--- config.mk ---
export PLATFORM = asap7
export DESIGN_NAME = bundle_fetch
export DESIGN_NICKNAME = d
export VERILOG_FILES = /design/src/rtl/fetch_pkg.sv /design/src/rtl/slot_packer.sv /design/src/rtl/bundle_fetch.sv
export SDC_FILE = /design/constraint.sdc
export NUM_CORES = 1
export LEC_CHECK = 0
export CORE_MARGIN = 1.5
export CORE_UTILIZATION = 65
export CORNER = WC
export CTS_BUF_LIST = BUFx8_ASAP7_75t_R BUFx16f_ASAP7_75t_R
export CTS_CLUSTER_DIAMETER = 20
export DETAILED_ROUTE_END_ITERATION = 10
export DONT_BUFFER_PORTS = 1
export PLACE_DENSITY_LB_ADDON = 0.25
export SLEW_MARGIN = 20
export SYNTH_ARGS = -nofsm -noshare
export SYNTH_HDL_FRONTEND = slang
export SYNTH_SLANG_ARGS = --single-unit
--- constraint.sdc ---
# times in ps, capacitances in fF
create_clock -name clk -period 790 [get_ports clk]
set_clock_uncertainty 5 [all_clocks]
set_input_delay 79 -clock clk [delete_from_list [all_inputs] [get_ports clk]]
set_output_delay 79 -clock clk [all_outputs]
set_load 1 [all_outputs]
--- src/rtl/fetch_pkg.sv ---
// Shared types and constants for the instruction bundle fetch path.
// Latency: n/a (types, constants and a pure helper function only).
// Backpressure: n/a.
// Contents: FSM state enum, slot/beat byte sizes, beat-count helper.
package fetch_pkg;

    typedef enum logic [1:0] {
        ST_IDLE = 2'd0,
        ST_REQ  = 2'd1,
        ST_DONE = 2'd2
    } fetch_state_e;

    localparam int unsigned SLOT_BYTES = 4;
    localparam int unsigned BEAT_BYTES = 8;

    // Beats needed to cover a bundle of nfu slots that starts either on a
    // beat boundary (offset_hi = 0) or in the upper half of a beat.
    function automatic int unsigned beat_count(input int unsigned nfu,
                                               input logic        offset_hi);
        int unsigned bytes;
        bytes = (offset_hi ? SLOT_BYTES : 32'd0) + SLOT_BYTES * nfu;
        return (bytes + BEAT_BYTES - 1) / BEAT_BYTES;
    endfunction

endpackage

--- src/rtl/slot_packer.sv ---
// Steers 32-bit words from 64-bit read beats into an NFU-slot bundle.
// Latency: full_o is combinational with the completing ack; instruction_o updates on the next edge.
// Backpressure: none; consumes one beat per ack_i, excess words beyond NFU are dropped.
// Ports: clk/rst (sync, active high); start_i clears the word counter and
//        loads the skip flag from skip_i; ack_i/data_i deliver one beat;
//        full_o flags the beat that completes the bundle; instruction_o is
//        the last completed bundle (slot 0 in the low bits).
module slot_packer
    import fetch_pkg::*;
#(
    parameter int unsigned NFU = 2
) (
    input  logic                clk,
    input  logic                rst,
    input  logic                start_i,
    input  logic                skip_i,
    input  logic                ack_i,
    input  logic [63:0]         data_i,
    output logic                full_o,
    output logic [NFU*32-1:0]   instruction_o
);

    localparam int unsigned SLOT_W = SLOT_BYTES * 8;
    localparam int unsigned WCW    = $clog2(NFU + 2);

    logic [WCW-1:0]          wc_q,    wc_d;
    logic                    skip_q,  skip_d;
    logic [NFU*SLOT_W-1:0]   work_q,  work_d;
    logic [NFU*SLOT_W-1:0]   instr_q, instr_d;
    int unsigned             stored;
    int unsigned             filled;

    always_comb begin
        wc_d    = wc_q;
        skip_d  = skip_q;
        work_d  = work_q;
        instr_d = instr_q;
        full_o  = 1'b0;
        stored  = 0;
        filled  = 0;

        if (start_i) begin
            wc_d   = '0;
            skip_d = skip_i;
        end else if (ack_i) begin
            if (skip_q) begin
                // Bundle starts in the upper half of the first beat.
                work_d[SLOT_W-1:0] = data_i[63:32];
                skip_d             = 1'b0;
                stored             = 1;
            end else begin
                // Words that land at index >= NFU simply match no slot.
                for (int k = 0; k < int'(NFU); k++) begin
                    if (k == int'(wc_q)) begin
                        work_d[k*SLOT_W +: SLOT_W] = data_i[31:0];
                    end else if (k == int'(wc_q) + 1) begin
                        work_d[k*SLOT_W +: SLOT_W] = data_i[63:32];
                    end
                end
                stored = 2;
            end

            filled = 32'(wc_q) + stored;
            if (filled >= NFU) begin
                wc_d    = WCW'(NFU);
                full_o  = 1'b1;
                // Publish only complete bundles so the output never shows
                // a half-assembled fetch.
                instr_d = work_d;
            end else begin
                wc_d = WCW'(filled);
            end
        end
    end

    always_ff @(posedge clk) begin
        if (rst) begin
            wc_q    <= '0;
            skip_q  <= 1'b0;
            work_q  <= '0;
            instr_q <= '0;
        end else begin
            wc_q    <= wc_d;
            skip_q  <= skip_d;
            work_q  <= work_d;
            instr_q <= instr_d;
        end
    end

    assign instruction_o = instr_q;

endmodule

--- src/rtl/bundle_fetch.sv ---
// Instruction-fetch bus master: one start pulse fetches an NFU*32-bit bundle over 64-bit read beats.
// Latency: bus request the cycle after start; done the cycle after the last ack (fault: done next cycle).
// Backpressure: busRead/addrBus hold while busAck is low (no timeout); starts outside IDLE are dropped.
// Ports: clk/rst (sync, active high); instructionAddress + doInstructionFetch
//        start a fetch; instruction/doneInstructionFetch/fetchFault report
//        completion; busy spans the fetch; addrBus/busRead/busAck/dataIn
//        form the read-beat handshake to memory.
module bundle_fetch
    import fetch_pkg::*;
#(
    parameter int unsigned NFU                   = 2,
    parameter int unsigned PHYSICAL_ADDRESS_SIZE = 56
) (
    input  logic                              clk,
    input  logic                              rst,
    input  logic [63:0]                       instructionAddress,
    input  logic                              doInstructionFetch,
    output logic [NFU*32-1:0]                 instruction,
    output logic                              doneInstructionFetch,
    output logic                              fetchFault,
    output logic                              busy,
    output logic [PHYSICAL_ADDRESS_SIZE-1:0]  addrBus,
    output logic                              busRead,
    input  logic                              busAck,
    input  logic [63:0]                       dataIn
);

    localparam int unsigned PAS = PHYSICAL_ADDRESS_SIZE;

    fetch_state_e   state_q, state_d;
    logic [PAS-1:0] addr_q,  addr_d;
    logic           fault_q, fault_d;

    logic addr_bad;
    logic pk_start;
    logic pk_skip;
    logic pk_ack;
    logic pk_full;

    // Reject word-misaligned addresses and anything beyond the physical space.
    always_comb begin
        addr_bad = (instructionAddress[1:0] != 2'b00) ||
                   ((instructionAddress >> PAS) != 64'd0);
    end

    assign pk_ack = (state_q == ST_REQ) && busAck;

    always_comb begin
        state_d  = state_q;
        addr_d   = addr_q;
        fault_d  = fault_q;
        pk_start = 1'b0;
        pk_skip  = 1'b0;

        case (state_q)
            ST_IDLE: begin
                if (doInstructionFetch) begin
                    if (addr_bad) begin
                        fault_d = 1'b1;
                        state_d = ST_DONE;
                    end else begin
                        fault_d  = 1'b0;
                        addr_d   = {instructionAddress[PAS-1:3], 3'b000};
                        pk_start = 1'b1;
                        pk_skip  = instructionAddress[2];
                        state_d  = ST_REQ;
                    end
                end
            end
            ST_REQ: begin
                if (busAck) begin
                    if (pk_full) begin
                        state_d = ST_DONE;
                    end else begin
                        // Wraps modulo 2^PAS by construction.
                        addr_d = addr_q + PAS'(BEAT_BYTES);
                    end
                end
            end
            ST_DONE: begin
                state_d = ST_IDLE;
            end
            default: begin
                state_d = ST_IDLE;
            end
        endcase
    end

    always_ff @(posedge clk) begin
        if (rst) begin
            state_q <= ST_IDLE;
            addr_q  <= '0;
            fault_q <= 1'b0;
        end else begin
            state_q <= state_d;
            addr_q  <= addr_d;
            fault_q <= fault_d;
        end
    end

    slot_packer #(
        .NFU (NFU)
    ) u_slot_packer (
        .clk           (clk),
        .rst           (rst),
        .start_i       (pk_start),
        .skip_i        (pk_skip),
        .ack_i         (pk_ack),
        .data_i        (dataIn),
        .full_o        (pk_full),
        .instruction_o (instruction)
    );

    assign busRead              = (state_q == ST_REQ);
    assign busy                 = (state_q != ST_IDLE);
    assign doneInstructionFetch = (state_q == ST_DONE);
    assign fetchFault           = (state_q == ST_DONE) && fault_q;
    assign addrBus              = addr_q;

endmodule

==> results of run 1 <==
## worst paths after layout
path | start | end | cells past startpoint
max | state_q[1] | addrBus[33] | 7
min reg2reg | fault_q | fault_q | 1
min | instructionAddress[8] | addrBus[8] | 3
max reg2reg | state_q[1] | addrBus[33] | 7
## critical path, cell delays in order (launching register included)
cell	delay, ps
DFFHQNx1	144
NAND3x1	49
OR5x1	97
NAND2x1	85
NAND2x2	109
BUFx6f	70
AO21x1	40
AO32x1	47
## layout make-up
| class | instances | share of cell area (%) |
|---|---|---|
| inverters | 204 | 5.43 |
| tie cells | 3 | 0.0790 |
| clock inverters | 14 | 1.71 |
| multi-input cells | 848 | 51.6 |
| repair buffers | 55 | 2.86 |
| flip-flops and latches | 187 | 32.9 |
| well taps | 118 | 2.07 |
| clock buffers | 18 | 3.39 |
## per-stage QoR
stage | instance area [um^2] | cells
global route | 166 | 1447
CTS | 165 | 1442
global placement | 154 | 1375
finish | 166 | 1447
detailed placement | 154 | 1375
floorplan | 168 | 1498
## Yosys cell counts, types with 3 or more instances
cell type | n | area share, %
NOR3x1 | 4 | 0.38
DFFHQNx1 | 187 | 32
OA21x2 | 36 | 2.2
INVx1 | 203 | 5.3
BUFx3 | 8 | 0.42
AO21x1 | 118 | 6.1
OR5x1 | 8 | 0.55
OA211x2 | 209 | 14
AND4x1 | 3 | 0.18
NAND2x1 | 226 | 12
AND3x1 | 21 | 1.1
AOI221x1 | 4 | 0.49
AO22x1 | 6 | 0.47
OR3x2 | 3 | 0.18
OAI21x1 | 16 | 1.1
AND2x2 | 15 | 0.78
NOR2x1 | 16 | 0.83
OR3x1 | 37 | 1.9
AO221x1 | 4 | 0.35
OR4x2 | 6 | 0.42
BUFx6f | 3 | 0.26
OR4x1 | 52 | 3.2
BUFx2 | 243 | 11
OR2x2 | 12 | 0.62
AO32x1 | 12 | 0.83
AOI21x1 | 29 | 2.0
## logic make-up after synthesis
family / synth area share [%]
AND/OR/NAND/NOR: 22.2
other: 0.0260
AO/OA/AOI/OAI: 28.7
flip-flops: 32.4
buffers and inverters: 16.6
## registers in the layout (all words and copies together), names as in the netlist
signal	cells
u_slot_packer.instruction_o	64
u_slot_packer.skip_q	1
addrBus	53
state_q	2
fault_q	1
u_slot_packer.work_q	64
u_slot_packer.wc_q	2
## report_power, final
part           switching [W]  internal, W
registers        0.000000403     0.000221
logic              0.0000113    0.0000122
clock network       0.000101     0.000129
## layer usage
metal  vias to the layer above  part of all wire [%]
M5                           4                   8.2
M7                           -                     0
M4                         216                    16
M2                        6434                    35
M3                        1095                    41
M6                           0                     0
M1                        4595                     -
## what timing repair did
| item | 4_1_cts | 5_1_grt |
|---|---|---|
| hold endpoints to repair | 36 | 3 |
| gates resized for setup | 0 | 0 |
| hold buffers | 35 | 1 |
==> flow_summary.json, run 1 <==
{
  "mostFrequentLayoutCells": "226 x NAND2x1, 209 x OA211x2, 202 x INVx1, 185 x DFFHQNx1, 118 x AO21x1",
  "grt_overflow": 0,
  "vias_per_cell": 8.53,
  "min_path_type": "input port to flip-flop",
  "worst_ir_drop_vdd_uv": 1780,
  "part_of_the_cycle_the_worst_path_needs_pct": 85.2,
  "period_needed_ps": 673,
  "synth-async-reset-ratio_pct": 0,
  "clk_latency_ps": 115,
  "filler_cell_count": 1417,
  "synthesis.instances": 1496,
  "wire_length_of_the_first_global_routing_pass_um": 5830,
  "cts-htree-levels": 4,
  "grt.m2_usage_pct": 28.4,
  "multi_input_comb_area_um2": 85.7,
  "worst_ep_required_ps": 885,
  "die_area_um2": 364,
  "grt_max_degree": 93,
  "dp_worst_setup_slack_ps": 140,
  "sequential_cell_area_um2": 54.6,
  "worst_ep_arrival_time_ps": 768,
  "final_core_utilization_pct": 65.0,
  "row_count": 59,
  "route.vias.total": 12300,
  "cts_sinks": 187,
  "ios": 256,
  "syn_avg_cell_area_um2": 0.113,
  "floorplan.initialDensity_pct": 65.9,
  "finalHoldWorstSlack_ps": 4.43,
  "yosys_warnings": 1,
  "cts-buffers-inserted": 17,
  "yosysUniqueCellTypes": 37,
  "detail_route.drc_violations": 0,
  "ctsRootBufferMaster": "BUFx8",
  "drt-initial-drc-count": 410,
  "hold_viol": 0,
  "maxClockFrequency_mhz": 1490,
  "grt_usage_pct": 12.4,
  "least_margin_pin_slew_ps": 265,
  "postSynthRegisterBits": 187,
  "layout_setup_ws_ps": 117,
  "place.detailed.hpwl_um": 2810,
  "path_class": "flip-flop to flip-flop",
  "setup_tns_ps": 0,
  "run_status": "finished, final reports clean",
  "wl_m3_um": 1600,
  "synth_sequential_area_ratio_pct": 32.4,
  "grtUsagem3_pct": 21.1,
  "final-setup-viol-count": 0,
  "core_area_um2": 255,
  "r2r_slack_ps": 117,
  "synthesis.area_um2": 168,
  "total_power_after_layout_w": 0.000478,
  "drt-wirelength-per-cell_um": 2.72,
  "gp_congestion": 0.596,
  "slew_viol_final": 0,
  "tritoncts": "built",
  "unrepaired_setup_endpoints_after_global_routing": "no",
  "clockBufferDepth": 2,
  "crit_path_max_fanout": 30,
  "postRouteWirelength_um": 3930,
  "drive_gt1_share_pct": 28.4,
  "die_width_um": 19.1,
  "p_per_area_nw_per_um2": 2880,
  "detailedRoute.firstPassIterationCount": 4,
  "slew-limit-headroom_pct": 17.2,
  "ant_nets_after_route": 0,
  "clk_transition_reported_paths_ps": 21,
  "power_leakage_nw": 2060,
  "io_buffer_count": 0,
  "die_span_y_um": 19.1,
  "m2_length_um": 1380,
  "drv.max_cap_violation_count": 0,
  "ys_dominant_reg_cell": "DFFHQNx1",
  "numnets_final": 1448,
  "most_frequent_standard_cell_in_the_layout_excluding_fill_and_tap_cells": "NAND2x1",
  "worstSetupStartpointType": "flip-flop",
  "area_growth_pct": -1.31,
  "m4_wirelength_um": 626,
  "cts_post_setup_buffers_inserted": 0,
  "critical_path.endpoint_type": "flip-flop",
  "insertedDiodeCount": 0,
  "grt.busiest_layer": "M2",
  "number_of_global_route_vias_before_repair": 10700,
  "grt_use_m4_pct": 6.06
}
Note: power is estimated with default switching activity, not from simulation.
==> inputs of run 2 (changes only) <==
--- a/config.mk
+++ b/config.mk
@@ -5,7 +5,6 @@
 export SDC_FILE = /design/constraint.sdc
 export NUM_CORES = 1
 export LEC_CHECK = 0
-export CORE_MARGIN = 1.5
 export CORE_UTILIZATION = 65
 export CORNER = WC
 export CTS_BUF_LIST = BUFx8_ASAP7_75t_R BUFx16f_ASAP7_75t_R
==> run 2 against run 1 <==
  * Flip-flop and latch count unchanged
  * Clock power up 6%
  * Die area fell by 10%
  * Non-clock buffer count rose by 3
  * Final cell count is 0.21% higher
  * Cell area is 0.79% higher
  * Routed wire length fell by 2.6%
  * Count of clock-buffer cells in the layout grew 2
  * Hold slack worse by 4.3 ps
  * Critical endpoint is now addrBus[6]
==> flow_summary.json, run 2 (synthesis gave the netlist of run 1 again) <==
{
  "cts_sinks": 187,
  "run_status": "finished, final reports clean",
  "hold_viol": 0,
  "power_leakage_nw": 2100,
  "drive_gt1_share_pct": 28.6,
  "grt_max_degree": 88,
  "worst_ir_drop_vdd_uv": 1660,
  "insertedDiodeCount": 0,
  "unrepaired_setup_endpoints_after_global_routing": "no",
  "post_dp_cell_area_um2": 154,
  "route.vias.total": 12200,
  "maxClockFrequency_mhz": 1470,
  "drt-wirelength-per-cell_um": 2.64,
  "p_per_area_nw_per_um2": 2950,
  "layout.cell_area.non_filler_um2": 167,
  "clk_latency_ps": 118,
  "min_path_type": "input port to flip-flop",
  "drv.max_cap_violation_count": 0,
  "area_growth_pct": -0.529,
  "wire_length_of_the_first_global_routing_pass_um": 5720,
  "vias_per_cell": 8.40,
  "core_area_um2": 255,
  "crit_path_max_fanout": 21,
  "number_of_global_route_vias_before_repair": 10800,
  "cts-buffers-inserted": 17,
  "most_frequent_standard_cell_in_the_layout_excluding_fill_and_tap_cells": "NAND2x1",
  "clockBufferDepth": 2,
  "drt-initial-drc-count": 416,
  "least_margin_pin_slew_ps": 243,
  "numnets_final": 1451,
  "slew-limit-headroom_pct": 24.0,
  "slew_viol_final": 0,
  "hold_depth": 3,
  "worst_ep_arrival_time_ps": 780,
  "postRouteWirelength_um": 3830,
  "cts-htree-levels": 4,
  "io_buffer_count": 0,
  "ctsRootBufferMaster": "BUFx8",
  "ant_nets_after_route": 0,
  "clk_transition_reported_paths_ps": 25,
  "period_needed_ps": 679,
  "path_class": "flip-flop to flip-flop",
  "worstSetupStartpointType": "flip-flop",
  "critical_path.endpoint_type": "flip-flop",
  "die_area_um2": 327,
  "die_width_um": 18.1,
  "list_of_cells_traversed_by_the_critical_path": "NAND3x1, OR5x1, NAND2x1, AND2x2, BUFx3, AO21x1, AOI21x1, BUFx2",
  "final-setup-viol-count": 0,
  "die_span_y_um": 18.1,
  "floorplan.initialDensity_pct": 65.9,
  "slowest_delay_ps": 130,
  "grt_overflow": 0,
  "place.detailed.hpwl_um": 2670,
  "setup_tns_ps": 0,
  "filler_cell_count": 1344,
  "detailedRoute.firstPassIterationCount": 4,
  "dp_worst_setup_slack_ps": 132,
  "multi_input_comb_area_um2": 85.7,
  "cpMaxStageDelayCell": "DFFHQNx1",
  "cts_post_setup_buffers_inserted": 0,
  "gp_congestion": 0.614,
  "layout_setup_ws_ps": 111,
  "grt_usage_pct": 13.6,
  "finalHoldWorstSlack_ps": 0.177,
  "tritoncts": "built",
  "final_core_utilization_pct": 65.5,
  "detail_route.drc_violations": 0,
  "ios": 256,
  "mostFrequentLayoutCells": "226 x NAND2x1, 209 x OA211x2, 201 x INVx1, 185 x DFFHQNx1, 118 x AO21x1",
  "worst_ep_required_ps": 891,
  "cell_depth_of_the_worst_flop_to_flop_path": 8,
  "sequential_cell_area_um2": 54.6,
  "part_of_the_cycle_the_worst_path_needs_pct": 85.9,
  "row_count": 59
}
[run 2: path summary, 6_finish.rpt]
kind,end,slack [ps],startpoint
min,addrBus[14],0.2,instructionAddress[14]
max reg2reg,addrBus[6],111,state_q[0]
max,addrBus[6],111,state_q[0]
min reg2reg,fault_q,82,fault_q
[run 2: layer usage]
metal / wire length, um / GRT usage, %
M6: 0 / 0
M7: 0 / 0
M2: 1390 / 32.4
M5: 283 / 5.74
M3: 1600 / 23.5
M4: 557 / 5.90
[run 2: metrics by stage]
| stage | instances | power, W |
|---|---|---|
| finish | 1450 | 0.000494 |
| global route | 1450 | 0.000503 |
| floorplan | 1498 | 0.000251 |
| detailed placement | 1376 | 0.000251 |
| CTS | 1443 | 0.000494 |
| global placement | 1376 | 0.000250 |
[run 2: power breakdown]
group	internal [W]	switching, W
registers	0.000221	0.000000190
clock network	0.000141	0.000106
logic	0.0000125	0.0000117
total	0.000374	0.000117
[run 2: final cells by class]
class	instances	share of cell area [%]
Clock buffer	20	3.66
Clock inverter	12	1.82
Inverter	204	5.39
Multi-Input combinational cell	848	51.2
Sequential cell	187	32.6
Tap cell	118	2.06
Tie cell	3	0.0784
Timing Repair Buffer	58	3.20
[run 2: what timing repair did]
action	CTS	global route
hold endpoints to repair	36	3
gates resized for setup	0	0
hold buffers	35	3
[run 2: worst max-delay path: cells and delay by family (launching register included)]
family	cells	cell delay, ps
AND/OR/NAND/NOR	4	334
flip-flops	1	130
AO/OA/AOI/OAI	2	58
buffers and inverters	2	128
==> inputs of run 3 (changes only) <==
==> constraint.sdc (replaced) <==
# times in ps, capacitances in fF
create_clock -name clk -period 870 [get_ports clk]
set_clock_uncertainty 5 [all_clocks]
set_input_delay 87 -clock clk [delete_from_list [all_inputs] [get_ports clk]]
set_output_delay 87 -clock clk [all_outputs]
set_load 1 [all_outputs]
==> run 3 against run 2 <==
  * Critical path depth is 1 lower
  * Flip-flop and latch count stayed put
  * Global-route usage is 0.21 points lower
  * Hold slack better by 1.5 ps
  * Routed wire length is 1.8% lower
  * Utilization is 0.92 points lower
  * Non-clock buffer count is 20 lower
  * Die area stayed put
  * Register-to-register slack better by 33 ps
  * Count of clock-buffer cells in the layout is 3 lower
  * Maximum frequency is 6.5% lower
  * Final cell count is 1.4% lower
==> flow_summary.json, run 3 (synthesis gave the netlist of run 1 again) <==
{
  "hold_viol": 0,
  "pwr-share-seq_pct": 46.6,
  "clk_latency_ps": 116,
  "critical_path.endpoint_type": "flip-flop",
  "filler_cell_count": 1386,
  "place.detailed.hpwl_um": 2650,
  "die_area_um2": 327,
  "worst_ep_required_ps": 954,
  "finalHoldWorstSlack_ps": 1.64,
  "layout.cell_area.non_filler_um2": 165,
  "cts-htree-levels": 4,
  "slowest_delay_ps": 146,
  "insertedDiodeCount": 0,
  "worstSetupStartpointType": "flip-flop",
  "clk_transition_reported_paths_ps": 22,
  "most_frequent_standard_cell_in_the_layout_excluding_fill_and_tap_cells": "NAND2x1",
  "power.share.combinational_pct": 5.1,
  "slew-limit-headroom_pct": 23.9,
  "setup_tns_ps": 0,
  "detail_route.drc_violations": 0,
  "ant_nets_after_route": 0,
  "dp_cells": 1375,
  "net-switching-power_w": 0.000106,
  "power_leakage_nw": 2050,
  "ctsRootBufferMaster": "BUFx8",
  "floorplan.initialDensity_pct": 65.9,
  "core_area_um2": 255,
  "instances_no_fill": 1430,
  "drt-wirelength-per-cell_um": 2.63,
  "p_per_area_nw_per_um2": 2620,
  "io_buffer_count": 0,
  "ios": 256,
  "cpMaxStageDelayCell": "DFFHQNx1",
  "wire_length_of_the_first_global_routing_pass_um": 5600,
  "path_class": "flip-flop to flip-flop",
  "mostFrequentLayoutCells": "226 x NAND2x1, 209 x OA211x2, 201 x INVx1, 185 x DFFHQNx1, 118 x AO21x1",
  "postRouteWirelength_um": 3760,
  "route.vias.total": 12200,
  "final_core_utilization_pct": 64.6,
  "drt-initial-drc-count": 383,
  "worst_ir_drop_vdd_uv": 1740,
  "grt_max_degree": 106,
  "worst_ep_arrival_time_ps": 810,
  "detailedRoute.firstPassIterationCount": 5,
  "number_of_global_route_vias_before_repair": 10500,
  "grt_usage_pct": 13.4,
  "row_count": 59,
  "die_width_um": 18.1,
  "unrepaired_setup_endpoints_after_global_routing": "no",
  "min_path_type": "input port to flip-flop",
  "slew_viol_final": 0,
  "cts_sinks": 187,
  "multi_input_comb_area_um2": 85.7,
  "drive_gt1_share_pct": 27.5,
  "power.share.clock_pct": 48.3,
  "list_of_cells_traversed_by_the_critical_path": "NAND3x1, OR5x1, NAND2x1, AND2x2, BUFx2, AO21x1, OA211x2",
  "part_of_the_cycle_the_worst_path_needs_pct": 83.4,
  "vias_per_cell": 8.55,
  "cts_stage_hold_buffer_count": 14,
  "cts_post_setup_buffers_inserted": 0,
  "tritoncts": "built",
  "period_needed_ps": 726,
  "internal_power_w": 0.000325,
  "post_dp_cell_area_um2": 155,
  "cts-buffers-inserted": 17,
  "drv.max_cap_violation_count": 0,
  "run_status": "finished, final reports clean",
  "gp_congestion": 0.610,
  "least_margin_pin_slew_ps": 243,
  "maxClockFrequency_mhz": 1380,
  "numnets_final": 1431,
  "final-setup-viol-count": 0,
  "die_span_y_um": 18.1,
  "area_growth_pct": -1.93,
  "power.share.switching_pct": 24.4,
  "post_cts_resize_count": 0,
  "crit_path_max_fanout": 28,
  "clockBufferDepth": 2,
  "sequential_cell_area_um2": 54.6,
  "grt_overflow": 0
}
[run 3: cell types whose count changed in the layout (fill, tap and decap cells not counted), sizes merged]
| cell | before | now |
|---|---|---|
| INV | 208 | 212 |
| CKINVDC | 8 | 7 |
| BUF | 78 | 55 |
[run 3: critical path, delay by kind of cell (launching register included)]
family	cells	cell delay [ps]
compound gates	2	76
flops	1	146
buf+inv	1	93
simple gates	4	372
[run 3: metrics by stage]
| step | power (W) | setup slack [ps] |
|---|---|---|
| finish | 0.000433 | 144 |
| detailed placement | 0.000228 | 156 |
| floorplan | 0.000228 | 366 |
| global route | 0.000442 | 124 |
| global placement | 0.000227 | 169 |
| CTS | 0.000433 | 153 |
[run 3: layout make-up]
| class | instances | area share [%] |
|---|---|---|
| clock buffer | 17 | 3.22 |
| inverter | 204 | 5.47 |
| timing repair buffer | 38 | 2.30 |
| clock inverter | 15 | 1.86 |
| tap | 118 | 2.08 |
| tie | 3 | 0.0795 |
| sequential | 187 | 33.1 |
| multi-input combinational | 848 | 51.9 |
[run 3: worst paths after layout]
| path | startpoint | end | slack (ps) | cells past startpoint |
|---|---|---|---|---|
| min reg2reg | fault_q | fault_q | 83 | 1 |
| min | instructionAddress[34] | addrBus[34] | 2 | 3 |
| max | state_q[1] | addrBus[11] | 144 | 7 |
| max reg2reg | state_q[1] | addrBus[11] | 144 | 7 |
[run 3: power groups by stage]
stage | Combinational [W] | Sequential, W | Clock (W)
after floorplan | 0.0000194 | 0.000208 | 0
after global placement | 0.0000189 | 0.000209 | 0
after detailed placement | 0.0000193 | 0.000209 | 0
after CTS | 0.0000211 | 0.000202 | 0.000210
after global routing | 0.0000231 | 0.000202 | 0.000217
final | 0.0000222 | 0.000202 | 0.000209
[run 3: routing by layer]
layer	track usage, %	routed length [um]	vias to the layer above	share of wire (%)
M7	0	0	-	0
M6	0	0	0	0
M5	5.98	291	4	7.7
M4	6.53	564	215	15
M3	22.7	1560	977	41
M2	31.4	1350	6474	36
M1	-	-	4561	-
